===== src/rtl/fft_frame_ctrl.sv =====
// Purpose : frame sequencer around the iterative fft core; loads N samples, waits for
//           fft_finish under a watchdog, snapshots the result bus and drains it as a stream.
// Latency : load port follows each accepted sample by 1 cycle; DRAIN starts 1 cycle after fft_finish.
// Backpr. : s_ready/m_valid decode the registered state only; the source stalls outside LOAD,
//           and the drain holds each word until m_ready.
//
// Ports:
//   clk, rst_n                  clock, async active-low reset
//   enable, flush               frame start permission (level), synchronous abort (highest priority)
//   s_valid/s_ready/s_data      sample input stream
//   fft_data_in/addr/insert     registered load port into the core
//   fft_data_out, fft_finish    parallel result bus (word k at [MSB*k +: MSB]) and completion
//   m_valid/m_ready/m_data      result stream, with m_last on the final word and m_index = bin
//   busy, frame_done, timeout   status: not idle, end-of-frame pulse, watchdog-abort pulse
//
// Build option: define FFT_FRAME_CTRL_BITREV_EN to emit bins in bit-reversed buffer order
// (the core's natural frequency order); m_index then carries the reversed index.

module fft_frame_ctrl #(
    parameter int N       = 16,
    parameter int MSB     = 16,
    parameter int TIMEOUT = 1024
) (
    input  logic                   clk,
    input  logic                   rst_n,
    input  logic                   enable,
    input  logic                   flush,
    input  logic                   s_valid,
    output logic                   s_ready,
    input  logic [MSB-1:0]         s_data,
    output logic [MSB-1:0]         fft_data_in,
    output logic [$clog2(N)-1:0]   fft_addr,
    output logic                   fft_insert_data,
    input  logic [MSB*N-1:0]       fft_data_out,
    input  logic                   fft_finish,
    output logic                   m_valid,
    input  logic                   m_ready,
    output logic [MSB-1:0]         m_data,
    output logic                   m_last,
    output logic [$clog2(N)-1:0]   m_index,
    output logic                   busy,
    output logic                   frame_done,
    output logic                   timeout
);

    localparam int AW = $clog2(N);
    localparam int WW = $clog2(TIMEOUT);
    localparam logic [AW-1:0] LAST_IDX = AW'(N - 1);
    localparam logic [WW-1:0] WD_LAST  = WW'(TIMEOUT - 1);

    typedef enum logic [1:0] {
        ST_IDLE  = 2'd0,
        ST_LOAD  = 2'd1,
        ST_WAIT  = 2'd2,
        ST_DRAIN = 2'd3
    } state_t;

    // ------------------------------------------------------------------
    // State and datapath registers
    // ------------------------------------------------------------------
    state_t            state_q,      state_d;
    logic [AW-1:0]     cnt_q,        cnt_d;        // load position
    logic [WW-1:0]     wcnt_q,       wcnt_d;       // watchdog cycles spent in WAIT
    logic [AW-1:0]     idx_q,        idx_d;        // drain position
    logic [MSB-1:0]    data_in_q,    data_in_d;
    logic [AW-1:0]     addr_q,       addr_d;
    logic              insert_q,     insert_d;
    logic              frame_done_q, frame_done_d;
    logic              timeout_q,    timeout_d;
    logic [MSB-1:0]    res_q [N];
    logic [MSB-1:0]    res_d [N];

    logic              s_hs;
    logic              m_hs;
    logic [AW-1:0]     sel_idx;

    // Handshakes only count in their own state; the ready/valid side is a pure state decode.
    assign s_hs = s_valid && (state_q == ST_LOAD);
    assign m_hs = m_ready && (state_q == ST_DRAIN);

`ifdef FFT_FRAME_CTRL_BITREV_EN
    function automatic logic [AW-1:0] bit_rev(input logic [AW-1:0] v);
        logic [AW-1:0] r;
        for (int b = 0; b < AW; b++) begin
            r[b] = v[AW-1-b];
        end
        return r;
    endfunction

    assign sel_idx = bit_rev(idx_q);
`else
    assign sel_idx = idx_q;
`endif

    // ------------------------------------------------------------------
    // Next-state logic
    // ------------------------------------------------------------------
    always_comb begin
        state_d      = state_q;
        cnt_d        = cnt_q;
        wcnt_d       = wcnt_q;
        idx_d        = idx_q;
        data_in_d    = data_in_q;
        addr_d       = addr_q;
        insert_d     = 1'b0;
        frame_done_d = 1'b0;
        timeout_d    = 1'b0;
        res_d        = res_q;

        if (flush) begin
            // Abort wins over everything, including a handshake in the same cycle.
            state_d = ST_IDLE;
            cnt_d   = '0;
            wcnt_d  = '0;
            idx_d   = '0;
        end else begin
            unique case (state_q)
                ST_IDLE: begin
                    if (enable) begin
                        state_d = ST_LOAD;
                        cnt_d   = '0;
                    end
                end

                ST_LOAD: begin
                    // Address/data hold between samples; only the insert strobe drops.
                    if (s_hs) begin
                        data_in_d = s_data;
                        addr_d    = cnt_q;
                        insert_d  = 1'b1;
                        cnt_d     = cnt_q + 1'b1;
                        if (cnt_q == LAST_IDX) begin
                            state_d = ST_WAIT;
                            cnt_d   = '0;
                            wcnt_d  = '0;
                        end
                    end
                end

                ST_WAIT: begin
                    // A finish in the watchdog's final cycle still completes the frame.
                    if (fft_finish) begin
                        for (int k = 0; k < N; k++) begin
                            res_d[k] = fft_data_out[MSB*k +: MSB];
                        end
                        state_d = ST_DRAIN;
                        idx_d   = '0;
                        wcnt_d  = '0;
                    end else if (wcnt_q == WD_LAST) begin
                        timeout_d = 1'b1;
                        state_d   = ST_IDLE;
                        wcnt_d    = '0;
                    end else begin
                        wcnt_d = wcnt_q + 1'b1;
                    end
                end

                ST_DRAIN: begin
                    if (m_hs) begin
                        idx_d = idx_q + 1'b1;
                        if (idx_q == LAST_IDX) begin
                            frame_done_d = 1'b1;
                            idx_d        = '0;
                            if (enable) begin
                                state_d = ST_LOAD;
                                cnt_d   = '0;
                            end else begin
                                state_d = ST_IDLE;
                            end
                        end
                    end
                end

                default: begin
                    state_d = ST_IDLE;
                end
            endcase
        end
    end

    // ------------------------------------------------------------------
    // Registers
    // ------------------------------------------------------------------
    always_ff @(posedge clk or negedge rst_n) begin
        if (!rst_n) begin
            state_q      <= ST_IDLE;
            cnt_q        <= '0;
            wcnt_q       <= '0;
            idx_q        <= '0;
            data_in_q    <= '0;
            addr_q       <= '0;
            insert_q     <= 1'b0;
            frame_done_q <= 1'b0;
            timeout_q    <= 1'b0;
            res_q        <= '{default: '0};
        end else begin
            state_q      <= state_d;
            cnt_q        <= cnt_d;
            wcnt_q       <= wcnt_d;
            idx_q        <= idx_d;
            data_in_q    <= data_in_d;
            addr_q       <= addr_d;
            insert_q     <= insert_d;
            frame_done_q <= frame_done_d;
            timeout_q    <= timeout_d;
            res_q        <= res_d;
        end
    end

    // ------------------------------------------------------------------
    // Outputs
    // ------------------------------------------------------------------
    assign s_ready         = (state_q == ST_LOAD);
    assign m_valid         = (state_q == ST_DRAIN);
    assign m_last          = (state_q == ST_DRAIN) && (idx_q == LAST_IDX);
    assign m_index         = sel_idx;
    assign m_data          = res_q[sel_idx];
    assign busy            = (state_q != ST_IDLE);
    assign frame_done      = frame_done_q;
    assign timeout         = timeout_q;
    assign fft_data_in     = data_in_q;
    assign fft_addr        = addr_q;
    assign fft_insert_data = insert_q;

endmodule


===== config.mk =====
export PLATFORM = asap7
export DESIGN_NAME = fft_frame_ctrl
export DESIGN_NICKNAME = d
export VERILOG_FILES = /design/src/rtl/fft_frame_ctrl.sv
export SDC_FILE = /design/constraint.sdc
export NUM_CORES = 1
export LEC_CHECK = 0
export BUFFER_PORTS_ARGS = -buffer_cell BUFx4_ASAP7_75t_R
export CORE_AREA = 1 1 22.8 23
export CORNER = TC
export CTS_CLUSTER_DIAMETER = 5
export DETAILED_ROUTE_END_ITERATION = 8
export DIE_AREA = 0 0 23.8 24
export GPL_ROUTABILITY_DRIVEN = 0
export GPL_TIMING_DRIVEN = 0
export PLACE_DENSITY = 0.71
export SYNTH_ARGS = -nofsm -noshare
export SYNTH_HDL_FRONTEND = slang
export SYNTH_SLANG_ARGS = --single-unit

===== constraint.sdc =====
# times in ps, capacitances in fF
create_clock -name clk -period 450 [get_ports clk]
set_input_delay 90 -clock clk [delete_from_list [all_inputs] [get_ports clk]]
set_output_delay 90 -clock clk [all_outputs]
set_load 2 [all_outputs]

# ---- After elaboration in Yosys (flattened, before gate mapping)
# Cells that the tools add are included.
# W data, S select, Z words.
dict set report totals {
  ff_bits 299
  input_bits 279
  output_inout_bits 47
}
dict set report op_classes {
  addsub 3
  magnitude_cmp 1
  eq_ne 13
  muxes 42
  n_bitwise 2
  reduce_logical 14
}
# op n
set op_table {}
lappend op_table {{$bmux W16 S4} 1}
lappend op_table {{$mux W10} 5}
lappend op_table {{$mux W4} 10}
lappend op_table {{$mux W16} 2}
lappend op_table {{$pmux W10 S2} 1}
lappend op_table {{$mux W2} 8}
lappend op_table {{$mux W1} 12}
lappend op_table {{$ne A3 B2 Y1 const B} 4}
lappend op_table {{$pmux W4 S3} 1}
lappend op_table {{$reduce_and A3 Y1} 4}
lappend op_table {{$add A10 B1 Y10 const B} 1}
lappend op_table {{$eq A10 B10 Y1 const B} 1}
lappend op_table {{$add A4 B1 Y4 const B} 2}
lappend op_table {{$eq A4 B4 Y1 const B} 2}
lappend op_table {{$pmux W2 S4} 1}
lappend op_table {{$pmux W4 S2} 1}
lappend op_table {{$ne A3 B3 Y1 const B} 2}
lappend op_table {{$reduce_and A6 Y1} 1}
lappend op_table {{$reduce_bool A3 Y1} 2}
lappend op_table {{$ge A5 B5 Y1 const B} 1}
lappend op_table {{$not A4 Y5} 1}
lappend op_table {{$eq A2 B2 Y1 const B} 2}
lappend op_table {{$ne A4 B4 Y1 const B} 1}
lappend op_table {{$reduce_and A4 Y1} 1}
lappend op_table {{other kinds (6)} 8}

# ---- Logic depth before layout (Yosys ltp)
# Gate-level depths: netlist of the first run.
dict set report depth {
  word_depth 5
  ltp_mapped 8
}

# ---- Least setup slack after synthesis of the first run
# No wires, ideal clock.
dict set report synth_path {
  kind {register -> output}
  from {register idx_q[0] (netlist: m_index[0])}
  to {output port m_data[6]}
  arrival_time_ps 241.5
  required_time_ps 360.0
  slack_ps 118.5
  stages_incl_launch_ff 8
  path_cell_list {DFFASRHQNx1 > BUFx6f > BUFx6f > BUFx2 > OA211x2 > OR3x1 > AND3x1 > AO21x1}
}
dict set report synth_between {
  elab_chain_cells 4
}
# item line
set synth_rtl {}
lappend synth_rtl {{from (decl)} 64} ;# logic [AW-1:0] idx_q, idx_d;
lappend synth_rtl {{from (signal assigned)} 200} ;# idx_q <= idx_d;
lappend synth_rtl {{$not A4 Y5 (implied by the code)} 217} ;# assign m_data = res_q[sel_idx];
lappend synth_rtl {{$bmux W16 S4} 217}
lappend synth_rtl {{$mux W16 (implied by the code) (2 in series)} 217}
lappend synth_rtl {{to (decl)} 38} ;# output logic [MSB-1:0] m_data,
# Every way passes these cells. The select of a mux whose other input is x is not followed.

# ---- Final worst setup path of the first run
dict set report layout_path {
  from {register idx_q[0] (netlist: m_index[0])}
  to {output port m_data[5]}
}
# The elaborated chain is that of the path after synthesis.

==> results of run 1 <==
## layer usage
metal  up-vias  wire, microns  track usage
M4         272           1103      0.05833
M6           0              0            0
M2        9893           2226       0.3267
M5           2            299      0.03767
M1        6342              -            -
M3        1676           3163       0.2740
M7           -              0            0
## path summary, 6_finish.rpt
| path | cells after the start | slack [ps] | end | startpoint |
|---|---|---|---|---|
| worst max-delay path | 8 | -28 | m_data[5] | m_index[0]$_DFFE_PN0P_ |
| worst min-delay path | 2 | 6 | res_q[182]$_DFFE_PN0P_ | rst_n |
| worst max register to register | 7 | 124 | res_q[106]$_DFFE_PN0P_ | state_q[1]$_DFFE_PN0P_ |
| worst min register to register | 1 | 58 | fft_addr[0]$_DFFE_PN0P_ | fft_addr[0]$_DFFE_PN0P_ |
| max in group asynchronous | 4 | 230 | res_q[82]$_DFFE_PN0P_ | rst_n |
| min in group clk | 2 | 22 | res_q[97]$_DFFE_PN0P_ | fft_data_out[145] |
## registers in the layout (all words and copies together), names as in the netlist
register / count
state_q: 2
fft_data_in: 16
wcnt_q: 10
frame_done: 1
fft_addr: 4
timeout: 1
fft_insert_data: 1
cnt_q: 4
m_index: 4
res_q: 256
## area by class of cell
class	instances	area [sq um]
fillers	2579	178.6
flip-flops and latches	299	113.3
multi-input cells	1016	93.73
repair buffers	332	35.08
clock buffers	47	13.85
tie cells	299	13.08
plain buffers	120	12.35
inverters	167	7.377
well taps	162	4.724
clock inverters	29	3.747
## power by group
part	total (mW)	switching, mW	internal (mW)
Combinational	1.65	0.743	0.908
Sequential	1.49	0.229	1.26
Clock	1.11	0.427	0.684
## through the flow
| stage | TNS (ps) | hold slack [ps] |
|---|---|---|
| 6_report | -368.7 | 5.993 |
| 2_1_floorplan | 0 | 55.94 |
| 3_5_place_dp | 0 | 58.05 |
| 5_1_grt | -498.0 | 7.395 |
| 4_1_cts | -354.5 | 11.78 |
| 3_3_place_gp | 0 | 57.71 |
## cell families (layout without fill, tap and decap cells)
logic type / after synthesis / count (layout) / synth area share
compound gates: 526 / 526 / 0.2251
flops: 299 / 299 / 0.5053
buf+inv: 287 / 695 / 0.07708
other cells: 1 / 299 / 0.0001950
simple gates: 490 / 490 / 0.1923
## cells in the mapped netlist, drive strengths merged
library cell | count | area share
AO21 | 359 | 0.14
DFFASRHQN | 299 | 0.51
INV | 167 | 0.033
NOR2 | 152 | 0.059
AND2 | 134 | 0.052
BUF | 120 | 0.044
NAND2 | 115 | 0.045
OA211 | 113 | 0.059
OR3 | 35 | 0.014
OA21 | 33 | 0.015
AND3 | 32 | 0.012
OAI21 | 11 | 0.0057
OR4 | 9 | 0.0042
AOI21 | 8 | 0.0042
OR2 | 7 | 0.0027
AND4 | 3 | 0.0014
AND5 | 2 | 0.0010
AO221 | 2 | 0.0014
OR5 | 1 | 0.00052
TIEHI | 1 | 0.00019
## what timing repair did
action	CTS	global route
hold buffers	1	0
gates resized for setup	77	25
pin swaps	2	11
gates cloned	2	1
setup buffers	1	0
endpoints found under the setup margin	16	16
endpoints found under the hold margin	5	0
## worst max-delay path: stages (launching register included)
cell	delay [ps]
DFFASRHQNx1	66
BUFx3	33
INVx4	14
BUFx6f	23
OA211x2	41
AO21x1	28
AO21x1	29
AO21x1	23
BUFx4	28
==> flow_metrics.py, run 1 <==
metrics = {
    "cts": {
        "cts.sinks": 299,
        "insertion_delay_ps": 96,
        "cts-root-buf": "BUFx8",
        "clk_pin_slew_ps": 11,
        "numCtsBuffers": 41,
        "cts.htree.levels": 2,
        "cts_tree": "built",
        "cts_buffer_depth": 3,
    },
    "detailed_routing": {
        "via_per_inst": 7.359,
        "ant_nets": 0,
        "dr.pass1.iters": 4,
        "wire_per_inst_microns": 2.749,
        "vias": 18185,
        "finalWirelength_microns": 6793,
        "route.detailed.drc": 0,
        "drtIter0Drc": 441,
    },
    "worst_setup_path": {
        "cp_data_required_time_ps": 360,
        "crit_path_end_kind": "primary output",
        "crit_fanout": 10,
        "critPathLaunchType": "register",
        "worstSetupPathType": "register to primary output",
        "crit_arrival_ps": 388,
    },
    "power": {
        "power.density_mw_per_mm2": 14300,
        "vdd_ir_drop_max_mv": 10.35,
        "finalPower_mw": 4.251,
        "p_leak_nw": 239.5,
    },
    "global_routing": {
        "grt-ovfl-total": 0,
        "grt_pass1_wl_microns": 9839,
        "grt_pass1_vias": 16585,
        "grt_use_total": 0.1408,
        "grt_max_degree": 113,
    },
    "sta": {
        "fin_crit_ps": 478.4,
        "hold_viol": 0,
        "finalWorstSetupSlack_ps": -28.35,
        "rsz0062_at_grt": "true",
        "finalClockSkew_ps": 8.827,
        "slew_headroom": 0.1016,
        "finalCritPeriodShare": 1.063,
        "tightest_slew_ps": 287.5,
        "setup_violations": 16,
        "max_freq_ghz": 2.091,
        "timing.final.max_slew_violations": 0,
    },
    "synthesis": {
        "syn_area_sq_um": 224.3,
        "synth_seq_cells": 299,
        "syn_inst": 1603,
        "yosysWarnings": 1,
        "ys_seq_area_frac": 0.5053,
        "syn_avg_cell_area_sq_um": 0.1399,
        "yosysUniqueCellTypes": 27,
    },
    "layout": {
        "final_area_sq_um": 297.3,
        "mostFrequentLayoutCells": "355 x AO21x1, 315 x BUFx4, 299 x DFFASRHQNx1, 299 x TIEHIx1, 164 x INVx1",
        "syn2layout_area_growth_pct": 32.52,
        "layout.nets": 2555,
        "final_cells": 2471,
        "drive_above_1_share": 0.3573,
        "finish.utilization": 0.6246,
        "n_antenna_cell": 0,
        "layout.cells.most_common": "AO21x1",
    },
    "placed_design": {
        "dpl.hpwl_microns": 5240,
        "dp_slack_ps": 56.25,
        "port_buffers": 325,
        "place_inst": 2390,
        "dpl_cell_area_sq_um": 276.2,
    },
    "die": {
        "die_h_microns": 24,
        "start_util": 0.4713,
        "core_area_sq_um": 475.9,
        "die_x_microns": 23.80,
        "die-area_sq_um": 571.2,
        "num_rows": 81,
        "io_pins": 326,
    },
    "run_status": {
        "violations": "negative setup slack",
        "status": "complete, but fails checks",
    },
    "flow_run": {
        "drv_cap": 0,
    },
    "min_path": {
        "worstHoldPathType": "input pin to async pin",
    },
}
Note: power is estimated with default switching activity, not from simulation.
==> run 2: changes to the inputs <==
--- a/config.mk
+++ b/config.mk
@@ -12,7 +12,6 @@
 export DETAILED_ROUTE_END_ITERATION = 8
 export DIE_AREA = 0 0 23.8 24
 export GPL_ROUTABILITY_DRIVEN = 0
-export GPL_TIMING_DRIVEN = 0
 export PLACE_DENSITY = 0.71
 export SYNTH_ARGS = -nofsm -noshare
 export SYNTH_HDL_FRONTEND = slang
==> run 2 against run 1 <==
The run still ends with negative setup slack unresolved. Global-route usage decreased by 1.1 points. Count of clock-buffer cells in the layout increased by 15. Core utilization about the same. Routed wire length decreased by 3.5%. Largest cell class unchanged.
==> flow_metrics.py, run 2 (synthesized netlist as in run 1, its figures left out) <==
metrics = {
    "die": {
        "die-area_sq_um": 571.2,
        "die_h_microns": 24,
        "die_x_microns": 23.80,
        "start_util": 0.4713,
        "num_rows": 81,
        "io_pins": 326,
        "core_area_sq_um": 475.9,
    },
    "detailed_routing": {
        "dr.pass1.iters": 6,
        "route.detailed.drc": 0,
        "wl_m3_microns": 3031,
        "via_per_inst": 7.384,
        "wire_per_inst_microns": 2.712,
        "vias": 17855,
        "finalWirelength_microns": 6557,
        "wl_m2_microns": 2183,
        "top_layer_used": "M5",
        "ant_nets": 0,
        "m4WireLength_microns": 1038,
        "drtIter0Drc": 441,
    },
    "power": {
        "internal-power_mw": 2.965,
        "clkPwrFrac": 0.271,
        "power.density_mw_per_mm2": 14590,
        "switching_power_mw": 1.373,
        "p_comb_frac": 0.384,
        "power_frac_seq": 0.345,
        "vdd_ir_drop_max_mv": 8.561,
        "p_leak_nw": 247.5,
        "swShare": 0.3164,
    },
    "run_status": {
        "violations": "negative setup slack",
        "status": "complete, but fails checks",
    },
    "placed_design": {
        "port_buffers": 325,
        "dpl_cell_area_sq_um": 269.2,
        "dpl.hpwl_microns": 4290,
        "dp_slack_ps": 43.97,
    },
    "sta": {
        "finalCritPeriodShare": 1.073,
        "slew_headroom": 0.1056,
        "timing.final.max_slew_violations": 0,
        "rsz0062_at_grt": "true",
        "max_freq_ghz": 2.071,
        "finalWorstSetupSlack_ps": -32.84,
        "finalClockSkew_ps": 7.783,
        "setup_violations": 16,
        "whs_ps": 10.45,
        "tightest_slew_ps": 286.2,
        "hold_viol": 0,
        "fin_crit_ps": 482.8,
    },
    "cts": {
        "clk_pin_slew_ps": 10,
        "cts_buffer_depth": 3,
        "cts-root-buf": "BUFx8",
        "cts_tree": "built",
        "cts.sinks": 299,
        "cts.htree.levels": 2,
        "numCtsBuffers": 44,
        "insertion_delay_ps": 95,
    },
    "layout": {
        "drive_above_1_share": 0.3444,
        "final_area_sq_um": 297.4,
        "mostFrequentLayoutCells": "354 x AO21x1, 309 x BUFx4, 299 x DFFASRHQNx1, 299 x TIEHIx1, 164 x INVx1",
        "largest_reg_flops": 256,
        "n_antenna_cell": 0,
        "syn2layout_area_growth_pct": 32.57,
        "finish.utilization": 0.6249,
        "largest_register": "res_q",
        "layout.nets": 2501,
        "layout.cells.most_common": "AO21x1",
    },
    "global_routing": {
        "grt-ovfl-total": 0,
        "grt_max_degree": 109,
        "grt_pass1_wl_microns": 9263,
        "grt_pass1_vias": 15769,
        "grt_use_total": 0.1297,
    },
    "worst_setup_path": {
        "crit_path_end_kind": "primary output",
        "crit_fanout": 49,
        "worstSetupPathType": "register to primary output",
        "crit_arrival_ps": 393,
        "critPathLaunchType": "register",
        "cp_data_required_time_ps": 360,
    },
    "flow_run": {
        "drv_cap": 0,
    },
    "min_path": {
        "worstHoldPathType": "input pin to async pin",
    },
}
run 2: power groups by stage:
stage | combinational (mW) | clock, mW | sequential [mW]
after floorplan | 1.20 | 0 | 1.46
after global placement | 1.51 | 0 | 1.50
after detailed placement | 1.52 | 0 | 1.50
after CTS | 1.60 | 1.18 | 1.49
after global routing | 1.73 | 1.21 | 1.51
final | 1.67 | 1.17 | 1.50
run 2: stage by stage:
stage	total power, mW	cells	setup TNS [ps]
5_1_grt	4.458	2418	-600.5
3_3_place_gp	3.013	2296	0
6_report	4.338	2418	-428.8
3_5_place_dp	3.025	2296	0
2_1_floorplan	2.666	1901	0
4_1_cts	4.270	2391	-356.7
run 2: cell type report:
class,instances,area (sq um)
Clock buffer,62,16.30
Sequential cell,299,113.3
Multi-Input combinational cell,1016,93.98
Tie cell,299,13.08
Fill cell,2467,178.5
Inverter,167,7.567
Timing Repair Buffer,395,46.69
Tap cell,162,4.724
Clock inverter,18,1.706
run 2: path summary, 6_finish.rpt:
path / from / end / slack, ps / depth (start not counted)
worst max-delay path: m_index[0]$_DFFE_PN0P_ / m_data[11] / -33 / 7
max in group asynchronous: rst_n / res_q[223]$_DFFE_PN0P_ / 280 / 3
min in group clk: fft_data_out[156] / res_q[108]$_DFFE_PN0P_ / 20 / 2
worst max register to register: state_q[1]$_DFFE_PN0P_ / res_q[57]$_DFFE_PN0P_ / 87 / 7
worst min register to register: fft_addr[0]$_DFFE_PN0P_ / fft_addr[0]$_DFFE_PN0P_ / 59 / 1
worst min-delay path: rst_n / res_q[150]$_DFFE_PN0P_ / 10 / 2
run 2: metal layers:
layer  vias up  track usage
M1        6235            -
M2        9753       0.3096
M3        1621       0.2463
M4         246      0.04598
M5           0      0.04177
M6           0            0
M7           -            0
run 2: worst max-delay path: stages, from the launching register on:
cell and delay, ps:
DFFASRHQNx1 69, BUFx4f 35, BUFx16f 31, OA211x2 38
OR3x1 29, OA211x2 36, AO21x1 27, BUFx4f 22
run 2: repair_timing:
item | 4_1_cts | 5_1_grt
pin swaps | 10 | 28
cloned | 11 | 16
resized for setup | 44 | 33
setup buffers | 3 | 11
hold buffers | 1 | 0
endpoints found under the hold margin | 1 | 0
endpoints found under the setup margin | 17 | 17
==> run 3: changes to the inputs <==
--- a/config.mk
+++ b/config.mk
@@ -12,7 +12,7 @@
 export DETAILED_ROUTE_END_ITERATION = 8
 export DIE_AREA = 0 0 23.8 24
 export GPL_ROUTABILITY_DRIVEN = 0
-export PLACE_DENSITY = 0.71
+export PLACE_DENSITY = 0.74
 export SYNTH_ARGS = -nofsm -noshare
 export SYNTH_HDL_FRONTEND = slang
 export SYNTH_SLANG_ARGS = --single-unit
==> constraint.sdc (replaced) <==
# times in ps, capacitances in fF
create_clock -name clk -period 440 [get_ports clk]
set_input_delay 88 -clock clk [delete_from_list [all_inputs] [get_ports clk]]
set_output_delay 88 -clock clk [all_outputs]
set_load 2 [all_outputs]
==> run 3 against run 2 <==
The run still ends with negative setup slack unresolved. Design area down 0.75%. Clock power about the same. Sequential cell count unchanged. Die area unchanged. Global-route usage up 0.13 points. First-iteration DRC count up 24%. Sequential power about the same. Final cell count down 0.79%.
==> flow_metrics.py, run 3 (synthesized netlist as in run 1, its figures left out) <==
metrics = {
    "sta": {
        "finalCritPeriodShare": 1.083,
        "finalWorstSetupSlack_ps": -36.32,
        "finalClockSkew_ps": 8.091,
        "rsz0062_at_grt": "true",
        "hold_viol": 0,
        "setup_violations": 17,
        "max_freq_ghz": 2.099,
        "slew_headroom": 0.2930,
        "finalSetupTns_ps": -467.3,
        "fin_crit_ps": 476.3,
        "tightest_slew_ps": 226.2,
        "timing.final.max_slew_violations": 0,
    },
    "placed_design": {
        "dpl.hpwl_microns": 4269,
        "port_buffers": 325,
        "dp_slack_ps": 34.16,
        "dpl_cell_area_sq_um": 269.4,
    },
    "power": {
        "p_leak_nw": 239.2,
        "power.density_mw_per_mm2": 14780,
        "finalPower_mw": 4.363,
        "vdd_ir_drop_max_mv": 8.207,
    },
    "global_routing": {
        "grt-ovfl-total": 0,
        "grt_pass1_wl_microns": 9373,
        "grt_use_total": 0.1310,
        "grt_pass1_vias": 15893,
        "grt_max_degree": 102,
    },
    "cts": {
        "cts_tree": "built",
        "insertion_delay_ps": 95,
        "clk_pin_slew_ps": 11,
        "cts.htree.levels": 2,
        "numCtsBuffers": 42,
        "cts.sinks": 299,
        "cts_buffer_depth": 3,
        "cts-root-buf": "BUFx8",
    },
    "layout": {
        "drive_above_1_share": 0.3371,
        "mostFrequentLayoutCells": "356 x AO21x1, 312 x BUFx4, 299 x DFFASRHQNx1, 299 x TIEHIx1, 164 x INVx1",
        "largest_register": "res_q",
        "fill_cells": 2441,
        "finish.utilization": 0.6202,
        "final_area_sq_um": 295.2,
        "layout.nets": 2483,
        "layout.cells.most_common": "AO21x1",
        "n_antenna_cell": 0,
        "multi_input_area_sq_um": 93.84,
        "syn2layout_area_growth_pct": 31.58,
        "seqCellArea_sq_um": 113.3,
        "largest_reg_flops": 256,
    },
    "die": {
        "io_pins": 326,
        "die_x_microns": 23.80,
        "core_area_sq_um": 475.9,
        "die_h_microns": 24,
        "die-area_sq_um": 571.2,
        "num_rows": 81,
        "start_util": 0.4713,
    },
    "detailed_routing": {
        "dr.pass1.iters": 4,
        "via_per_inst": 7.313,
        "finalWirelength_microns": 6408,
        "wire_per_inst_microns": 2.671,
        "ant_nets": 0,
        "vias": 17544,
        "route.detailed.drc": 0,
        "drtIter0Drc": 548,
    },
    "worst_setup_path": {
        "worstSetupPathType": "register to primary output",
        "crit_fanout": 40,
        "critPathLaunchType": "register",
        "cp_data_required_time_ps": 352,
        "crit_arrival_ps": 388,
        "r2r_cells": 7,
        "crit_path_end_kind": "primary output",
    },
    "min_path": {
        "worstHoldPathType": "input pin to async pin",
    },
    "flow_run": {
        "drv_cap": 0,
    },
    "run_status": {
        "violations": "negative setup slack",
        "status": "complete, but fails checks",
    },
}
run 3: cell types whose count changed in the layout (fill, tap and decap cells not counted), sizes merged:
| cell | previous run | this run |
|---|---|---|
| CKINVDC | 0 | 6 |
| INV | 185 | 182 |
| BUF | 457 | 435 |
run 3: path summary, 6_finish.rpt:
path,from,end,slack (ps)
max,m_index[1]$_DFFE_PN0P_,m_data[10],-36
min,rst_n,res_q[151]$_DFFE_PN0P_,10
max reg2reg,state_q[1]$_DFFE_PN0P_,res_q[42]$_DFFE_PN0P_,54
min reg2reg,fft_addr[0]$_DFFE_PN0P_,fft_addr[0]$_DFFE_PN0P_,58
max in group asynchronous,rst_n,res_q[101]$_DFFE_PN0P_,278
min in group clk,fft_data_out[202],res_q[58]$_DFFE_PN0P_,19
run 3: cell type report:
class                           count  area share
Clock buffer                       57     0.05152
Timing Repair inverter              1   0.0003458
Tap cell                          162     0.01600
Tie cell                          299     0.04431
Clock inverter                     20     0.01156
Sequential cell                   299      0.3840
Multi-Input combinational cell   1016      0.3179
Timing Repair Buffer              378      0.1488
Inverter                          167     0.02554
run 3: metal layers:
metal,up-vias,track usage,wire length (microns),share of wire
M2,9560,0.3150,2148,0.34
M7,-,0,0,0
M4,246,0.05062,1028,0.16
M6,0,0,5,0.00078
M3,1538,0.2448,2929,0.46
M1,6198,-,-,-
M5,2,0.04094,295,0.046
run 3: through the flow:
stage | hold WS (ps) | std cells
after global placement | 57.75 | 2294
after CTS | 13.32 | 2388
after detailed placement | 58.52 | 2294
after floorplan | 55.94 | 1901
after global routing | 6.937 | 2399
final | 10.36 | 2399
run 3: where the power goes:
group | internal [mW] | switching [mW] | total (mW)
sequential | 1.29 | 0.242 | 1.53
combinational | 0.930 | 0.733 | 1.66
clock | 0.747 | 0.422 | 1.17
run 3: critical path, cell delays in order (launching register included):
cell	delay [ps]
DFFASRHQNx1	66
BUFx6f	30
BUFx16f	29
NAND2x1	13
OA211x2	36
AO21x1	29
AO21x1	28
AO21x1	23
BUFx4	28
run 3: repair_timing:
action | in CTS | in global routing
cloned | 11 | 5
hold buffers | 1 | 0
pin swaps | 8 | 7
gates resized for setup | 36 | 22
endpoints found under the hold margin | 16 | 0
endpoints found under the setup margin | 17 | 17
setup buffers | 5 | 7
